`src/rtl/pl_reset_pkg.sv`:
```
// Shared types and constants for the staged PL reset sequencer.
// Counter widths, default parameters, sequencer state encoding.
package pl_reset_pkg;

  localparam int unsigned CNT_W = 8;
  localparam int unsigned DEB_W = 4;
  localparam int unsigned IDX_W = 3;

  localparam int unsigned DEF_NUM_PERIPH      = 4;
  localparam int unsigned DEF_HOLD_CYCLES     = 16;
  localparam int unsigned DEF_STAGE_GAP       = 8;
  localparam int unsigned DEF_DEBOUNCE_CYCLES = 4;

  typedef enum logic [1:0] {
    ASSERT     = 2'd0,
    REL_IC     = 2'd1,
    REL_PERIPH = 2'd2,
    RUN        = 2'd3
  } seq_state_e;

  // Saturating increment for event counters
  function automatic logic [CNT_W-1:0] sat_inc(input logic [CNT_W-1:0] v);
    return (v == {CNT_W{1'b1}}) ? v : v + CNT_W'(1);
  endfunction

endpackage

```
`src/rtl/pl_reset_if.sv`:
```
// Reset request/response bundle between the sequencer (master) and the
// reset consumers / request sources (slave).
interface pl_reset_if
  import pl_reset_pkg::*;
#(
  parameter int unsigned NUM_PERIPH = DEF_NUM_PERIPH
);

  logic                  aux_reset_in;
  logic [NUM_PERIPH-1:0] periph_sw_reset;
  logic                  interconnect_aresetn;
  logic [NUM_PERIPH-1:0] peripheral_aresetn;
  logic [NUM_PERIPH-1:0] peripheral_reset;
  logic                  reset_done;
  logic [CNT_W-1:0]      reset_count;

  modport master (
    input  aux_reset_in,
    input  periph_sw_reset,
    output interconnect_aresetn,
    output peripheral_aresetn,
    output peripheral_reset,
    output reset_done,
    output reset_count
  );

  modport slave (
    output aux_reset_in,
    output periph_sw_reset,
    input  interconnect_aresetn,
    input  peripheral_aresetn,
    input  peripheral_reset,
    input  reset_done,
    input  reset_count
  );

endinterface

```
`src/rtl/pl_reset_hold_timer.sv`:
```
// Per-channel software reset hold timer: stays active for HOLD_CYCLES edges
// after the last start; clear wins over start.
module pl_reset_hold_timer
  import pl_reset_pkg::*;
#(
  parameter int unsigned HOLD_CYCLES = DEF_HOLD_CYCLES
) (
  input  logic clk,
  input  logic rst_n,
  input  logic start,
  input  logic clear,
  output logic active,
  output logic expire_c
);

  logic [CNT_W-1:0] cnt;

  // Last edge of the hold window
  assign expire_c = active && (cnt == CNT_W'(HOLD_CYCLES - 1));

  always_ff @(posedge clk) begin
    if (!rst_n || clear) begin
      active <= 1'b0;
      cnt    <= '0;
    end else if (start) begin
      active <= 1'b1;
      cnt    <= '0;
    end else if (expire_c) begin
      active <= 1'b0;
      cnt    <= '0;
    end else if (active) begin
      cnt <= cnt + CNT_W'(1);
    end
  end

endmodule

```
`src/rtl/pl_reset_sequencer.sv`:
```
// Staged PL reset controller: interconnect first, then peripherals one per
// STAGE_GAP, with debounced aux global reset and per-channel software resets.
module pl_reset_sequencer
  import pl_reset_pkg::*;
#(
  parameter int unsigned NUM_PERIPH      = DEF_NUM_PERIPH,
  parameter int unsigned HOLD_CYCLES     = DEF_HOLD_CYCLES,
  parameter int unsigned STAGE_GAP       = DEF_STAGE_GAP,
  parameter int unsigned DEBOUNCE_CYCLES = DEF_DEBOUNCE_CYCLES
) (
  input  logic       slowest_sync_clk,
  input  logic       ext_reset_in,
  pl_reset_if.master rst_bus
);

  seq_state_e            state;
  logic [CNT_W-1:0]      hold_cnt;
  logic [CNT_W-1:0]      gap_cnt;
  logic [CNT_W-1:0]      reset_count_q;
  logic [DEB_W-1:0]      deb_cnt;
  logic [IDX_W-1:0]      idx;
  logic                  ic_n_q;
  logic                  done_q;
  logic [NUM_PERIPH-1:0] periph_n_q;
  logic [NUM_PERIPH-1:0] periph_q;
  logic [NUM_PERIPH-1:0] rel_bit;
  logic [NUM_PERIPH-1:0] sw_start;
  logic [NUM_PERIPH-1:0] sw_active;
  logic [NUM_PERIPH-1:0] sw_expire;
  logic [NUM_PERIPH-1:0] sw_hold_nxt;
  logic                  sw_clear;
  logic                  aux_trig;

  // Final debounced sample of an aux request outside ASSERT
  assign aux_trig = (state != ASSERT) && rst_bus.aux_reset_in &&
                    (deb_cnt == DEB_W'(DEBOUNCE_CYCLES - 1));

  assign sw_clear    = aux_trig || (state != RUN);
  assign sw_start    = (state == RUN) ? rst_bus.periph_sw_reset : '0;
  assign sw_hold_nxt = sw_start | (sw_active & ~sw_expire);
  assign rel_bit     = NUM_PERIPH'(1) << idx;

  for (genvar i = 0; i < NUM_PERIPH; i++) begin : g_hold
    pl_reset_hold_timer #(
      .HOLD_CYCLES (HOLD_CYCLES)
    ) u_hold (
      .clk      (slowest_sync_clk),
      .rst_n    (ext_reset_in),
      .start    (sw_start[i]),
      .clear    (sw_clear),
      .active   (sw_active[i]),
      .expire_c (sw_expire[i])
    );
  end

  always_ff @(posedge slowest_sync_clk) begin
    if (!ext_reset_in) begin
      state         <= ASSERT;
      hold_cnt      <= '0;
      gap_cnt       <= '0;
      deb_cnt       <= '0;
      idx           <= '0;
      ic_n_q        <= 1'b0;
      periph_n_q    <= '0;
      periph_q      <= '1;
      done_q        <= 1'b0;
      reset_count_q <= '0;
    end else if (aux_trig) begin
      state         <= ASSERT;
      hold_cnt      <= '0;
      gap_cnt       <= '0;
      deb_cnt       <= '0;
      idx           <= '0;
      ic_n_q        <= 1'b0;
      periph_n_q    <= '0;
      periph_q      <= '1;
      done_q        <= 1'b0;
      reset_count_q <= sat_inc(reset_count_q);
    end else begin
      // Debounce only runs once the sequence has left ASSERT
      if ((state != ASSERT) && rst_bus.aux_reset_in) begin
        deb_cnt <= deb_cnt + DEB_W'(1);
      end else begin
        deb_cnt <= '0;
      end

      case (state)
        ASSERT: begin
          if (rst_bus.aux_reset_in) begin
            hold_cnt <= '0;
          end else if (hold_cnt == CNT_W'(HOLD_CYCLES - 1)) begin
            hold_cnt <= '0;
            gap_cnt  <= '0;
            idx      <= '0;
            ic_n_q   <= 1'b1;
            state    <= REL_IC;
          end else begin
            hold_cnt <= hold_cnt + CNT_W'(1);
          end
        end

        REL_IC, REL_PERIPH: begin
          if (gap_cnt == CNT_W'(STAGE_GAP - 1)) begin
            gap_cnt    <= '0;
            periph_n_q <= periph_n_q | rel_bit;
            periph_q   <= periph_q & ~rel_bit;
            if (idx == IDX_W'(NUM_PERIPH - 1)) begin
              done_q <= 1'b1;
              state  <= RUN;
            end else begin
              idx   <= idx + IDX_W'(1);
              state <= REL_PERIPH;
            end
          end else begin
            gap_cnt <= gap_cnt + CNT_W'(1);
          end
        end

        RUN: begin
          periph_n_q <= ~sw_hold_nxt;
          periph_q   <= sw_hold_nxt;
        end

        default: state <= ASSERT;
      endcase
    end
  end

  assign rst_bus.interconnect_aresetn = ic_n_q;
  assign rst_bus.peripheral_aresetn   = periph_n_q;
  assign rst_bus.peripheral_reset     = periph_q;
  assign rst_bus.reset_done           = done_q;
  assign rst_bus.reset_count          = reset_count_q;

endmodule

```
`src/flat_wrapper.sv`:
```
// flat-port wrapper written by rule: the top's interface ports become plain ports
module pl_reset_sequencer_flat import pl_reset_pkg::*;
#(
  parameter int unsigned NUM_PERIPH      = DEF_NUM_PERIPH,
  parameter int unsigned HOLD_CYCLES     = DEF_HOLD_CYCLES,
  parameter int unsigned STAGE_GAP       = DEF_STAGE_GAP,
  parameter int unsigned DEBOUNCE_CYCLES = DEF_DEBOUNCE_CYCLES
)
  (slowest_sync_clk, ext_reset_in, rst_bus_aux_reset_in, rst_bus_periph_sw_reset, rst_bus_interconnect_aresetn, rst_bus_peripheral_aresetn, rst_bus_peripheral_reset, rst_bus_reset_done, rst_bus_reset_count);
  pl_reset_if #(.NUM_PERIPH(NUM_PERIPH)) rst_bus_i ();
  input  logic slowest_sync_clk;
  input  logic ext_reset_in;
  input wire logic [$bits(rst_bus_i.aux_reset_in)-1:0] rst_bus_aux_reset_in;
  input wire logic [$bits(rst_bus_i.periph_sw_reset)-1:0] rst_bus_periph_sw_reset;
  output wire logic [$bits(rst_bus_i.interconnect_aresetn)-1:0] rst_bus_interconnect_aresetn;
  output wire logic [$bits(rst_bus_i.peripheral_aresetn)-1:0] rst_bus_peripheral_aresetn;
  output wire logic [$bits(rst_bus_i.peripheral_reset)-1:0] rst_bus_peripheral_reset;
  output wire logic [$bits(rst_bus_i.reset_done)-1:0] rst_bus_reset_done;
  output wire logic [$bits(rst_bus_i.reset_count)-1:0] rst_bus_reset_count;
  assign rst_bus_i.aux_reset_in = rst_bus_aux_reset_in;
  assign rst_bus_i.periph_sw_reset = rst_bus_periph_sw_reset;
  assign rst_bus_interconnect_aresetn = rst_bus_i.interconnect_aresetn;
  assign rst_bus_peripheral_aresetn = rst_bus_i.peripheral_aresetn;
  assign rst_bus_peripheral_reset = rst_bus_i.peripheral_reset;
  assign rst_bus_reset_done = rst_bus_i.reset_done;
  assign rst_bus_reset_count = rst_bus_i.reset_count;
  pl_reset_sequencer #(.NUM_PERIPH(NUM_PERIPH), .HOLD_CYCLES(HOLD_CYCLES), .STAGE_GAP(STAGE_GAP), .DEBOUNCE_CYCLES(DEBOUNCE_CYCLES)) u_core (.slowest_sync_clk(slowest_sync_clk), .ext_reset_in(ext_reset_in), .rst_bus(rst_bus_i));
endmodule
```
`config.mk`:
```
export PLATFORM = asap7
export DESIGN_NAME = pl_reset_sequencer_flat
export DESIGN_NICKNAME = d
export VERILOG_FILES = /design/src/rtl/pl_reset_pkg.sv /design/src/rtl/pl_reset_if.sv /design/src/rtl/pl_reset_hold_timer.sv /design/src/rtl/pl_reset_sequencer.sv /design/src/flat_wrapper.sv
export SDC_FILE = /design/constraint.sdc
export NUM_CORES = 1
export LEC_CHECK = 0
export BUFFER_PORTS_ARGS = -buffer_cell BUFx2_ASAP7_75t_R
export CORE_MARGIN = 0.5
export CORE_UTILIZATION = 45
export CORNER = TC
export CTS_CLUSTER_DIAMETER = 20
export DETAILED_ROUTE_END_ITERATION = 8
export RECOVER_POWER = 50
export REMOVE_ABC_BUFFERS = 1
export SLEW_MARGIN = 20
export SYNTH_ARGS = -nofsm -noshare
export SYNTH_HDL_FRONTEND = slang
export SYNTH_SLANG_ARGS = --single-unit
```
`constraint.sdc`:
```
# times in ps, capacitances in fF
create_clock -name slowest_sync_clk -period 335 [get_ports slowest_sync_clk]
set_input_delay 50.25 -clock slowest_sync_clk [delete_from_list [all_inputs] [get_ports slowest_sync_clk]]
set_output_delay 50.25 -clock slowest_sync_clk [all_outputs]
set_load 5 [all_outputs]
```
[Yosys cells after proc, flatten, opt, wreduce, memory -nomap -nowiden]
Cells that the tools add are included.
Storage, ports and cells
  flip-flop bits (word level): 79
  output and inout port bits: 18
  word-level logic and storage cells: 116
Cells by class
  add/subtract/negate cells: 9
  eq/ne operators: 17
  shift operators: 1
  muxes and demuxes: 29
  bitwise logic cells: 11
  reduce and logical (&&, ||, !) cells: 31
Operators with widths (number)
  8-bit by 1-bit adder with 8-bit output (second input constant): 7
  8-bit by 4-bit == test with 1-bit output (second input constant): 5
  8-bit two-way mux: 5
  4-bit case mux with 2 select lines: 2
  8-bit case mux with 2 select lines: 1
  3-bit OR reduction: 5
  2-bit nonzero test: 7
  3-bit two-way mux: 4
  4-bit two-way mux: 3
  4-bit NOT: 3
  1-bit two-way mux: 9
  3-bit AND reduction: 3
  4-bit bitwise AND: 2
  8-bit by 3-bit == test with 1-bit output (second input constant): 1
  8-bit == test (second input constant): 1
  4-bit bitwise OR: 2
  1-bit logical AND: 6
  2-bit two-way mux: 3
  2-bit != test (second input constant): 3
  3-bit case mux with 2 select lines: 1
  5-bit AND reduction: 1
  4-bit by 1-bit adder with 4-bit output (second input constant): 1
  2-bit == test (second input constant): 2
  4-bit by 2-bit == test with 1-bit output (second input constant): 1
  other kinds (13): 20

[Logic depth before layout (Yosys ltp)]
Gate-level depths: netlist of the first run.
  depth after elaboration: 7
  depth in mapped cells: 8
  mapped depth without buffers: 5

[Cells and area by module]
A second synthesis of the first run with hierarchy kept.
Second synthesis, totals
  cells, all modules: 433
  area total of the unflattened synthesis: 55.958 um2
Modules (own cells, without submodules)
  pl_reset_sequencer: times used 1, cells each 261, area an instance 32.572 um2
  pl_reset_hold_timer: times used 4, cells each 43, area an instance 5.847 um2

[Worst setup path after synthesis of the first run]
No wires, ideal clock.
  path type: register to register
  start point: register u_core.state[0]
  end point: register u_core.reset_count_q[4], in the netlist u_core.rst_bus.reset_count[4]
  setup time: 20.2 ps
  arrival time: 277.7 ps
  required time: 314.8 ps
  path slack: 37.1 ps
  cell stages (with the launch flop): 8
  clock period less this slack: 297.9 ps
  path through: DFFHQNx1 BUFx6f AND2x4 OR5x1 BUFx6f OR5x1 OAI21x1 AND3x2
Between the ends
  longest elaborated chain between the ends: 4
RTL lines
  from (decl): RTL line pl_reset_sequencer.sv:16  | seq_state_e state;
  from (signal assigned): RTL line pl_reset_sequencer.sv:58  | state <= ASSERT;
  from (signal assigned): RTL line pl_reset_sequencer.sv:69  | state <= ASSERT;
  from (signal assigned): RTL line pl_reset_sequencer.sv:96  | state <= REL_IC;
  2-bit nonzero test: RTL line pl_reset_sequencer.sv:35  | assign aux_trig = (state != ASSERT) && rst_bus.aux_reset_in &&
  1-bit logical AND (2 in series): RTL line pl_reset_sequencer.sv:35
  2-bit AND reduction (no source line)
  to (signal assigned): RTL line pl_reset_sequencer.sv:78  | reset_count_q <= sat_inc(reset_count_q);
  to (decl): RTL line pl_reset_sequencer.sv:19  | logic [CNT_W-1:0] reset_count_q;
Every way passes these cells.
A chain may end at the register's enable or synchronous reset.

[Worst setup path in the final report of the first run]
  start point: register u_core.state[1]
  end point: register u_core.periph_q[3], in the netlist u_core.rst_bus.peripheral_reset[3]
Between the ends
  longest elaborated chain between the ends: 4
  elaborated cells on any way between the ends: 14
  those cells by class: eq/ne (4); mux (2); bitwise (1); reduce/logical (7)
RTL lines
  2-bit == test, or another cell as far along: RTL line pl_reset_sequencer.sv:39, pl_reset_sequencer.sv:87
  4-bit two-way mux, or another cell as far along: RTL line pl_reset_sequencer.sv:39  | assign sw_start = (state == RUN) ? rst_bus.periph_sw_reset : '0;
  4-bit bitwise OR, or another cell as far along: RTL line pl_reset_sequencer.sv:40  | assign sw_hold_nxt = sw_start | (sw_active & ~sw_expire);
  4-bit case mux with 2 select lines, or another cell as far along: RTL line pl_reset_sequencer.sv:87  | case (state)
  to (signal assigned): RTL line pl_reset_sequencer.sv:106  | periph_q <= periph_q & ~rel_bit;
  to (signal assigned): RTL line pl_reset_sequencer.sv:121  | periph_q <= sw_hold_nxt;
  to (decl): RTL line pl_reset_sequencer.sv:25  | logic [NUM_PERIPH-1:0] periph_q;
Several ways; a longest one is shown, not always the timed one.

==> results of run 1 <==
## area by class of cell
type,count,area [sq um]
clock buffers,12,2.00
clock inverters,4,0.350
fillers,639,58.4
inverters,40,1.75
multi-input cells,284,28.4
flip-flops and latches,79,23.0
well taps,80,2.33
repair buffers,29,2.16
## through the flow
step | instances | util [%] | total power [mW] | setup WS, ps | hold slack [ps]
finish | 528 | 50.7 | 0.521 | 29.6 | 10.8
global route | 528 | 50.7 | 0.534 | 16.8 | 7.88
CTS | 528 | 50.8 | 0.525 | 32.6 | 9.02
detailed placement | 512 | 48.8 | 0.303 | 32.1 | 53.2
global placement | 512 | 48.8 | 0.303 | 35.4 | 51.9
floorplan | 403 | - | 0.298 | 15.6 | 50.2
## flip-flops by register name, summed over array words and instances, names as in the netlist
| name | flops |
|---|---|
| u_core.state | 2 |
| u_core.idx | 3 |
| u_core.rst_bus.peripheral_reset | 4 |
| u_core.g_hold.u_hold.active | 4 |
| u_core.deb_cnt | 4 |
| u_core.rst_bus.peripheral_aresetn | 4 |
| u_core.rst_bus.reset_count | 8 |
| u_core.g_hold.u_hold.cnt | 32 |
| u_core.gap_cnt | 8 |
| u_core.rst_bus.interconnect_aresetn | 1 |
| u_core.rst_bus.reset_done | 1 |
| u_core.hold_cnt | 8 |
## tightest hold or removal path: cells and delay by family
| family | cells | cell delay, ps |
|---|---|---|
| buffers and inverters | 2 | 25 |
| AND/OR/NAND/NOR | 1 | 16 |
## power by group
group	leakage, nW	total (mW)	switching [mW]	internal, mW
registers	17.2	0.278	0.000818	0.278
logic	35.5	0.0119	0.00717	0.00465
clock network	3.22	0.231	0.105	0.126
total	56.0	0.521	0.113	0.408
## worst paths after layout
path              depth (start not counted)  slack (ps)                                 end                               start
setup / recovery                          5          30  u_core.rst_bus.peripheral_reset[3]                     u_core.state[1]
hold / removal                            3          11      u_core.g_hold[3].u_hold.cnt[0]          rst_bus_periph_sw_reset[3]
setup reg to reg                          5          30  u_core.rst_bus.peripheral_reset[3]                     u_core.state[1]
hold reg to reg                           1          52  u_core.rst_bus.peripheral_reset[1]  u_core.rst_bus.peripheral_reset[1]
## layer usage
layer  global-route usage (%)  vias up  share of wire, %
M5                       2.64        0               2.6
M1                          -     1488                 -
M2                       17.2     1904                44
M7                          0        -                 0
M3                       14.8      103                49
M6                          0        0                 0
M4                       2.67       26               4.7
## placed cells by master, fill, tap and decap left out, drive strengths merged
cell,synthesis,final
AOI21,10,10
AND5,3,3
XOR2,10,10
XNOR2,3,3
AO221,1,1
AND2,17,17
NAND2,42,42
OR2,12,12
AND4,9,9
OA211,12,12
INV,40,44
AND3,44,44
NOR2,22,22
OA21,15,15
AO32,2,2
OAI21,15,15
AO21,17,17
MAJ,2,2
OR3,27,27
NOR3,1,1
OR5,7,7
NAND3,1,1
AO31,2,2
DFFHQN,79,79
OR4,10,10
BUF,14,41
## logic make-up (layout without fill, tap and decap cells)
kind of cell,count (synthesis),after routing,synth area share (%)
xor+xnor,13,13,3.85
simple gates,195,195,32.9
fa+ha+maj,2,2,0.482
buf+inv,54,85,5.49
flops,79,79,42.3
compound gates,74,74,15.0
==> impl_metrics.toml, run 1 <==
[run_status]
status = "finished clean"

[floorplan]
ios = 25
initial_core_util_pct = 46.0
die-area_sq_um = 144
die_h_um = 12.0
rows = 40
die_x_um = 12.0
core_sq_um = 118

[route]
drt_iter0_drc = 59
drt_pass1_iterations = 2
vias = 3521
drc_errors = 0
antenna_left = 0
wirelength_um = 854
dr_wl_m3_um = 415
dr_wl_m4_um = 40
vias_per_cell = 6.67
wl_m2_um = 375
routedWlPerCell_um = 1.62

[job]
max_cap_violations = 0

[sta]
min_period_ps = 305
setup_viol = 0
final-hold-violation-count = 0
tns_ps = 0
slew_headroom_pct = 69.2
skew_ps = 4.73
worst_pin_slew_ps = 98.5
fmax_mhz = 3270
rsz0062_at_grt = "false"
slew_violations = 0
period_share_pct = 91.2

[critical_path]
crit_required_ps = 388
crit_arrival_ps = 358
startpoint_type = "flip-flop"
cp_cell_sequence = "AND2x2, OR5x1, AND2x2, NAND2x1, AO21x1"
path_delay_family = "simple AND/OR/NAND/NOR gates"
cp-end-kind = "flip-flop"
crit_top_cell = "AND2x2"
path_class = "reg -> reg"
cp_slowest_cell = "OR5x1"
path_buf_inv = 0
critPathMaxFanout = 22
max_stage_delay_ps = 80

[clock_network]
tritoncts = "built"
clkLatencyLatePin_ps = 66
numCtsBuffers = 9
htreeDepth = 3
ctsHoldBuffers = 0
cts.clk_slew.worst_paths_ps = 25
clock_path_buffers = 2
cts_resized = 0
cts_setup_buffers = 0
cts_root_buf = "BUFx4"
clock-sinks = 79

[synthesis]
ys.warnings.count = 1
yosysUniqueCellTypes = 30
ys_seq_area_share_pct = 42.3
synth_area_leaders = "DFFHQNx1 (42%), AND3x1 (6.9%), NAND2x1 (6.7%), OR3x1 (4.3%), NOR2x1 (3.5%)"
synth-main-ff-cell = "DFFHQNx1"
syn-cell-area_sq_um = 54.5
ys_ff_latch = 79
netlist.area_leader.share_pct = 42.3
avgSynthCellArea_sq_um = 0.131
synthCells = 417
synth_common_cells = "DFFHQNx1 (79), AND3x1 (43), NAND2x1 (42), INVx1 (40), OR3x1 (27)"
yosys.cell_count.top_type = "DFFHQNx1"
synth_top_area_cell = "DFFHQNx1"
async_flop_share_pct = 0

[final_layout]
syn_to_final_growth_pct = 10.2
design_area_sq_um = 60.0
drive_above_1_share_pct = 26.3
layout.nets = 450
antenna_cells = 0

[worst_hold_path]
hold_path_class = "in -> reg"

[place]
io_buffers = 24
place_area_sq_um = 57.8
place_hpwl_um = 598
gp_congestion = 0.521

[power_and_ir_drop]
power_leakage_nw = 56.0
irDropWorstVdd_v = 0.00677
power_density_nw_per_um2 = 8680

[grt]
grt_pass1_vias = 3392
grt_first_pass_wirelength_um = 1460
grt-ovfl-total = 0
grtUsageTotal_pct = 7.60
grt_max_degree = 23
Note: power is estimated with default switching activity, not from simulation.
==> run 2: changes to the inputs <==
--- a/config.mk
+++ b/config.mk
@@ -7,7 +7,7 @@
 export LEC_CHECK = 0
 export BUFFER_PORTS_ARGS = -buffer_cell BUFx2_ASAP7_75t_R
 export CORE_MARGIN = 0.5
-export CORE_UTILIZATION = 45
+export CORE_UTILIZATION = 40
 export CORNER = TC
 export CTS_CLUSTER_DIAMETER = 20
 export DETAILED_ROUTE_END_ITERATION = 8
==> constraint.sdc (replaced) <==
# times in ps, capacitances in fF
create_clock -name slowest_sync_clk -period 313 [get_ports slowest_sync_clk]
set_input_delay 46.95 -clock slowest_sync_clk [delete_from_list [all_inputs] [get_ports slowest_sync_clk]]
set_output_delay 46.95 -clock slowest_sync_clk [all_outputs]
set_load 5 [all_outputs]
==> run 2 against run 1 <==
Against the previous run:
- clock skew is 1.2 ps lower
- first-iteration DRC count rose by 5.1%
- sequential share of layout area decreased by 0.10 points
- combinational power increased by 8%
- maximum frequency grew 2.4%
- worst setup slack got worse by 15 ps
- largest cell class unchanged
==> impl_metrics.toml, run 2 (same netlist as run 1, synthesis figures left out) <==
[sta]
whs_ps = 7.53
setup_viol = 0
slew_headroom_pct = 73.4
final-hold-violation-count = 0
period_share_pct = 95.3
worst_slack_ps = 14.7
fmax_mhz = 3350
rsz0062_at_grt = "false"
slew_violations = 0
min_period_ps = 298
skew_ps = 3.52
worst_pin_slew_ps = 85.1

[power_and_ir_drop]
power_leakage_nw = 56.3
irDropWorstVdd_v = 0.00307
power_density_nw_per_um2 = 8320

[clock_network]
tritoncts = "built"
numCtsBuffers = 9
clock-sinks = 79
cts_root_buf = "BUFx4"
cts_resized = 0
cts.clk_slew.worst_paths_ps = 23
htreeDepth = 3
clock_path_buffers = 2
clkLatencyLatePin_ps = 64
ctsHoldBuffers = 0
cts_setup_buffers = 0

[floorplan]
ios = 25
core_sq_um = 135
die_h_um = 12.7
rows = 43
die-area_sq_um = 161
initial_core_util_pct = 40.4
die_x_um = 12.7

[critical_path]
path_class = "reg -> reg"
cp_cell_sequence = "AND2x4, OR5x1, AND2x2, NAND2x1, AO21x1"
cp_slowest_cell = "OR5x1"
cp_num_cells = 5
crit_arrival_ps = 351
max_stage_delay_ps = 78
path_delay_family = "simple AND/OR/NAND/NOR gates"
crit_required_ps = 366
critPathMaxFanout = 22
path_buf_inv = 0
startpoint_type = "flip-flop"
reg2regPathDepth = 5
cp-end-kind = "flip-flop"

[route]
routedWlPerCell_um = 1.57
drt_iter0_drc = 62
antenna_left = 0
vias_per_cell = 6.59
drc_errors = 0
wirelength_um = 849
drt_pass1_iterations = 2
vias = 3558

[place]
dpl_worst_slack_ps = 10.7
io_buffers = 24
place_hpwl_um = 603
gp_congestion = 0.519

[grt]
grt_pass1_vias = 3364
grt-ovfl-total = 0
grt_first_pass_wirelength_um = 1420
grtUsageTotal_pct = 6.82
grt_max_degree = 23

[final_layout]
syn_to_final_growth_pct = 10.5
drive_above_1_share_pct = 27.3
antenna_cells = 0
layout.nets = 457
final_cell_mix = "DFFHQNx1 (79), AND3x1 (43), NAND2x1 (42), INVx1 (40)"
top_register = "u_core.g_hold.u_hold.cnt"
largest_reg_flops = 32
layout_commonest_cell = "DFFHQNx1"

[worst_hold_path]
min_path_cells = 3
hold_path_class = "in -> reg"

[job]
max_cap_violations = 0

[run_status]
status = "finished clean"
## run 2: cell count changes in the layout (fill, tap and decap cells not counted), sizes merged
cell  previous run  this run
BUF             41        49
INV             44        42
## run 2: metrics by stage
step / cell area [sq um] / power, mW / utilization (%) / TNS, ps / instances
6_report: 60.2 / 0.500 / 44.6 / 0 / 540
5_1_grt: 60.2 / 0.515 / 44.6 / 0 / 540
4_1_cts: 60.2 / 0.505 / 44.7 / 0 / 540
3_5_place_dp: 58.5 / 0.324 / 43.4 / 0 / 525
3_3_place_gp: 58.5 / 0.324 / 43.4 / 0 / 525
2_1_floorplan: 53.2 / 0.319 / - / -6.37 / 403
## run 2: per-layer routing
metal / GRT usage, % / wire, um
M4: 1.95 / 35
M3: 12.9 / 405
M7: 0 / 0
M2: 15.3 / 378
M6: 0 / 0
M5: 3.34 / 29
## run 2: layout make-up
class / instances / area (sq um)
well taps: 86 / 2.51
clock buffers: 13 / 1.52
flip-flops and latches: 79 / 23.0
fillers: 682 / 74.6
clock inverters: 2 / 0.146
inverters: 40 / 1.75
multi-input cells: 284 / 28.4
repair buffers: 36 / 2.77
## run 2: worst reg2reg max path, stage by stage (launching register included)
cell and delay [ps]:
DFFHQNx1 58, AND2x4 29, OR5x1 78, AND2x2 63, NAND2x1 37, AO21x1 22
## run 2: worst paths after layout
kind / from / to / slack [ps]
setup reg to reg: u_core.state[1] / u_core.rst_bus.peripheral_reset[2] / 15
hold reg to reg: u_core.rst_bus.peripheral_aresetn[0] / u_core.rst_bus.peripheral_aresetn[0] / 53
setup / recovery: u_core.state[1] / u_core.rst_bus.peripheral_reset[2] / 15
hold / removal: rst_bus_periph_sw_reset[3] / u_core.g_hold[3].u_hold.cnt[0] / 8
## run 2: power breakdown
| part | internal [mW] | switching (mW) | total (mW) |
|---|---|---|---|
| clock | 0.0898 | 0.0995 | 0.189 |
| combinational | 0.00528 | 0.00759 | 0.0129 |
| sequential | 0.297 | 0.000899 | 0.298 |
| total | 0.392 | 0.108 | 0.500 |
==> run 3: changes to the inputs <==
--- a/config.mk
+++ b/config.mk
@@ -13,7 +13,10 @@
 export DETAILED_ROUTE_END_ITERATION = 8
 export RECOVER_POWER = 50
 export REMOVE_ABC_BUFFERS = 1
+export SKIP_LAST_GASP = 1
 export SLEW_MARGIN = 20
 export SYNTH_ARGS = -nofsm -noshare
 export SYNTH_HDL_FRONTEND = slang
+export SYNTH_HIERARCHICAL = 1
+export SYNTH_MINIMUM_KEEP_SIZE = 0
 export SYNTH_SLANG_ARGS = --single-unit
==> run 3 against run 2 <==
Against the previous run:
- sequential cell count unchanged
- routed wire length up 6.7%
- cell count rose by 5.0%
- power rose by 7.7%
- critical path type unchanged
- largest power group unchanged
- sequential power about the same
==> impl_metrics.toml, run 3 <==
[synthesis]
ys.warnings.count = 37
synth_common_cells = "DFFHQNx1 (79), INVx1 (56), AND3x1 (35), OR3x1 (28), AND4x1 (26)"
ys_ff_latch = 79
yosysUniqueCellTypes = 30
avgSynthCellArea_sq_um = 0.129
ys_seq_area_share_pct = 41.2
synth_top_area_cell = "DFFHQNx1"
yosys.cell_count.top_type = "DFFHQNx1"
syn-cell-area_sq_um = 56.0
netlist.area_leader.share_pct = 41.2
synthCells = 433
synth-main-ff-cell = "DFFHQNx1"
async_flop_share_pct = 0
synth_area_leaders = "DFFHQNx1 (41%), AND3x1 (5.5%), AND4x1 (4.7%), INVx1 (4.4%), OR3x1 (4.4%)"

[critical_path]
timing.rr.start = "u_core/deb_cnt[1]"
startpoint_type = "flip-flop"
path_class = "reg -> reg"
ff2ff_setup_slack_ps = 22
crit_arrival_ps = 350
cp-end-kind = "flip-flop"
regToRegEndpoint = "u_core/hold_cnt[0]"
crit_required_ps = 372
cp_cell_sequence = "NOR2x1, AND5x1, BUFx2, NOR2x1, BUFx2, OA211x2"
reg2regPathDepth = 6
crit_end = "u_core/hold_cnt[0]"
cp_slowest_cell = "DFFHQNx1"
max_stage_delay_ps = 69
critPathMaxFanout = 10
startpoint = "u_core/deb_cnt[1]"

[final_layout]
largest_reg_flops = 32
layout_commonest_cell = "DFFHQNx1"
fin_cells = 567
register_area_sq_um = 23.0
multi_input_area_sq_um = 29.5
final_cell_mix = "DFFHQNx1 (79), INVx1 (56), AND3x1 (35), BUFx2 (34), OR3x1 (28)"
syn_to_final_growth_pct = 12.3
top_register = "u_core/g_hold.u_hold/cnt"
fillers = 676
layout.nets = 483
antenna_cells = 0
drive_above_1_share_pct = 24.9
fin_util_pct = 46.0

[floorplan]
core_sq_um = 137
initial_core_util_pct = 40.9
die-area_sq_um = 165
rows = 43
die_h_um = 12.8
die_x_um = 12.8
ios = 25

[sta]
whs_ps = 13.4
skew_ps = 4.33
tns_ps = 0
worst_pin_slew_ps = 80.2
min_period_ps = 291
period_share_pct = 92.9
worst_slack_ps = 22.3
rsz0062_at_grt = "false"
slew_headroom_pct = 74.9
setup_viol = 0
fmax_mhz = 3440
slew_violations = 0
final-hold-violation-count = 0

[clock_network]
cts.clk_slew.worst_paths_ps = 24
clock-sinks = 79
tritoncts = "built"
ctsHoldBuffers = 0
htreeDepth = 3
clkLatencyLatePin_ps = 64
numCtsBuffers = 9
cts_resized = 0
cts_setup_buffers = 0
cts_root_buf = "BUFx4"
clock_path_buffers = 2

[grt]
grt-ovfl-total = 0
grt_pass1_vias = 3551
grtUsageTotal_pct = 7.18
grt_first_pass_wirelength_um = 1520
grt_max_degree = 23

[place]
place_inst = 551
gp_congestion = 0.554
place_hpwl_um = 657
io_buffers = 24
dpl_worst_slack_ps = 22.8

[route]
vias = 3841
wl_m2_um = 389
routedWlPerCell_um = 1.60
drt_pass1_iterations = 4
wirelength_um = 906
dr_wl_m4_um = 48
vias_per_cell = 6.77
dr_wl_m3_um = 444
drc_errors = 0
antenna_left = 0
top_layer = "M5"
drt_iter0_drc = 45

[power_and_ir_drop]
irDropWorstVdd_v = 0.00271
power_density_nw_per_um2 = 8570
power_leakage_nw = 58.9

[worst_hold_path]
hold_path_class = "in -> reg"

[job]
max_cap_violations = 0

[run_status]
status = "finished clean"
==> run 3: final cells by class <==
cell class                 count  share of cell area, %
clock buffer                  16                   3.41
inverter                      56                   3.90
multi-input combinational    288                   46.9
sequential                    79                   36.7
tap                           86                   3.99
timing repair buffer          42                   5.20
==> run 3: where the power goes <==
part	internal [mW]	switching (mW)	total, mW
Sequential	0.297	0.000636	0.298
Clock	0.128	0.100	0.228
Combinational	0.00527	0.00788	0.0132
Total	0.430	0.109	0.539
==> run 3: worst min-delay path by stage <==
stage,endpoint,slack [ps],from,cells past startpoint
after global routing,u_core/rst_bus.reset_count[0],11,ext_reset_in,3
after CTS,u_core/rst_bus.reset_count[0],11,ext_reset_in,3
after detailed placement,u_core/rst_bus.peripheral_aresetn[1],54,u_core/rst_bus.peripheral_aresetn[1],1
after global placement,u_core/rst_bus.peripheral_aresetn[1],53,u_core/rst_bus.peripheral_aresetn[1],1
after floorplan,u_core/rst_bus.reset_count[6],49,ext_reset_in,1
final,u_core/rst_bus.reset_count[0],13,ext_reset_in,3
==> run 3: critical path: cells and delay by family (launching register included) <==
kind | cells | cell delay [ps]
AND/OR/NAND/NOR | 3 | 98
flip-flops | 1 | 69
buffers and inverters | 2 | 77
AO/OA/AOI/OAI | 1 | 40
==> run 3: routing by layer <==
layer | GRT usage [%] | vias to the layer above
M7 | 0 | -
M4 | 3.11 | 38
M2 | 16.0 | 2081
M1 | - | 1595
M5 | 2.25 | 0
M3 | 13.8 | 127
M6 | 0 | 0
==> run 3: kinds of logic after synthesis <==
family                     Yosys count  synth area share (%)
and+or+nand+nor                    189                  31.5
DFF                                 79                  41.2
AOI/OAI and AO/OA                   78                  15.1
buffers and inverters               66                  6.20
xor gates and xnor gates            19                  5.55
adders and majority gates            2                 0.469
==> run 3: through the flow <==
| step | power, mW | area (sq um) |
|---|---|---|
| 2_1_floorplan | 0.318 | 54.9 |
| 3_3_place_gp | 0.324 | 60.8 |
| 3_5_place_dp | 0.324 | 60.8 |
| 4_1_cts | 0.545 | 63.0 |
| 5_1_grt | 0.554 | 62.9 |
| 6_report | 0.539 | 62.9 |
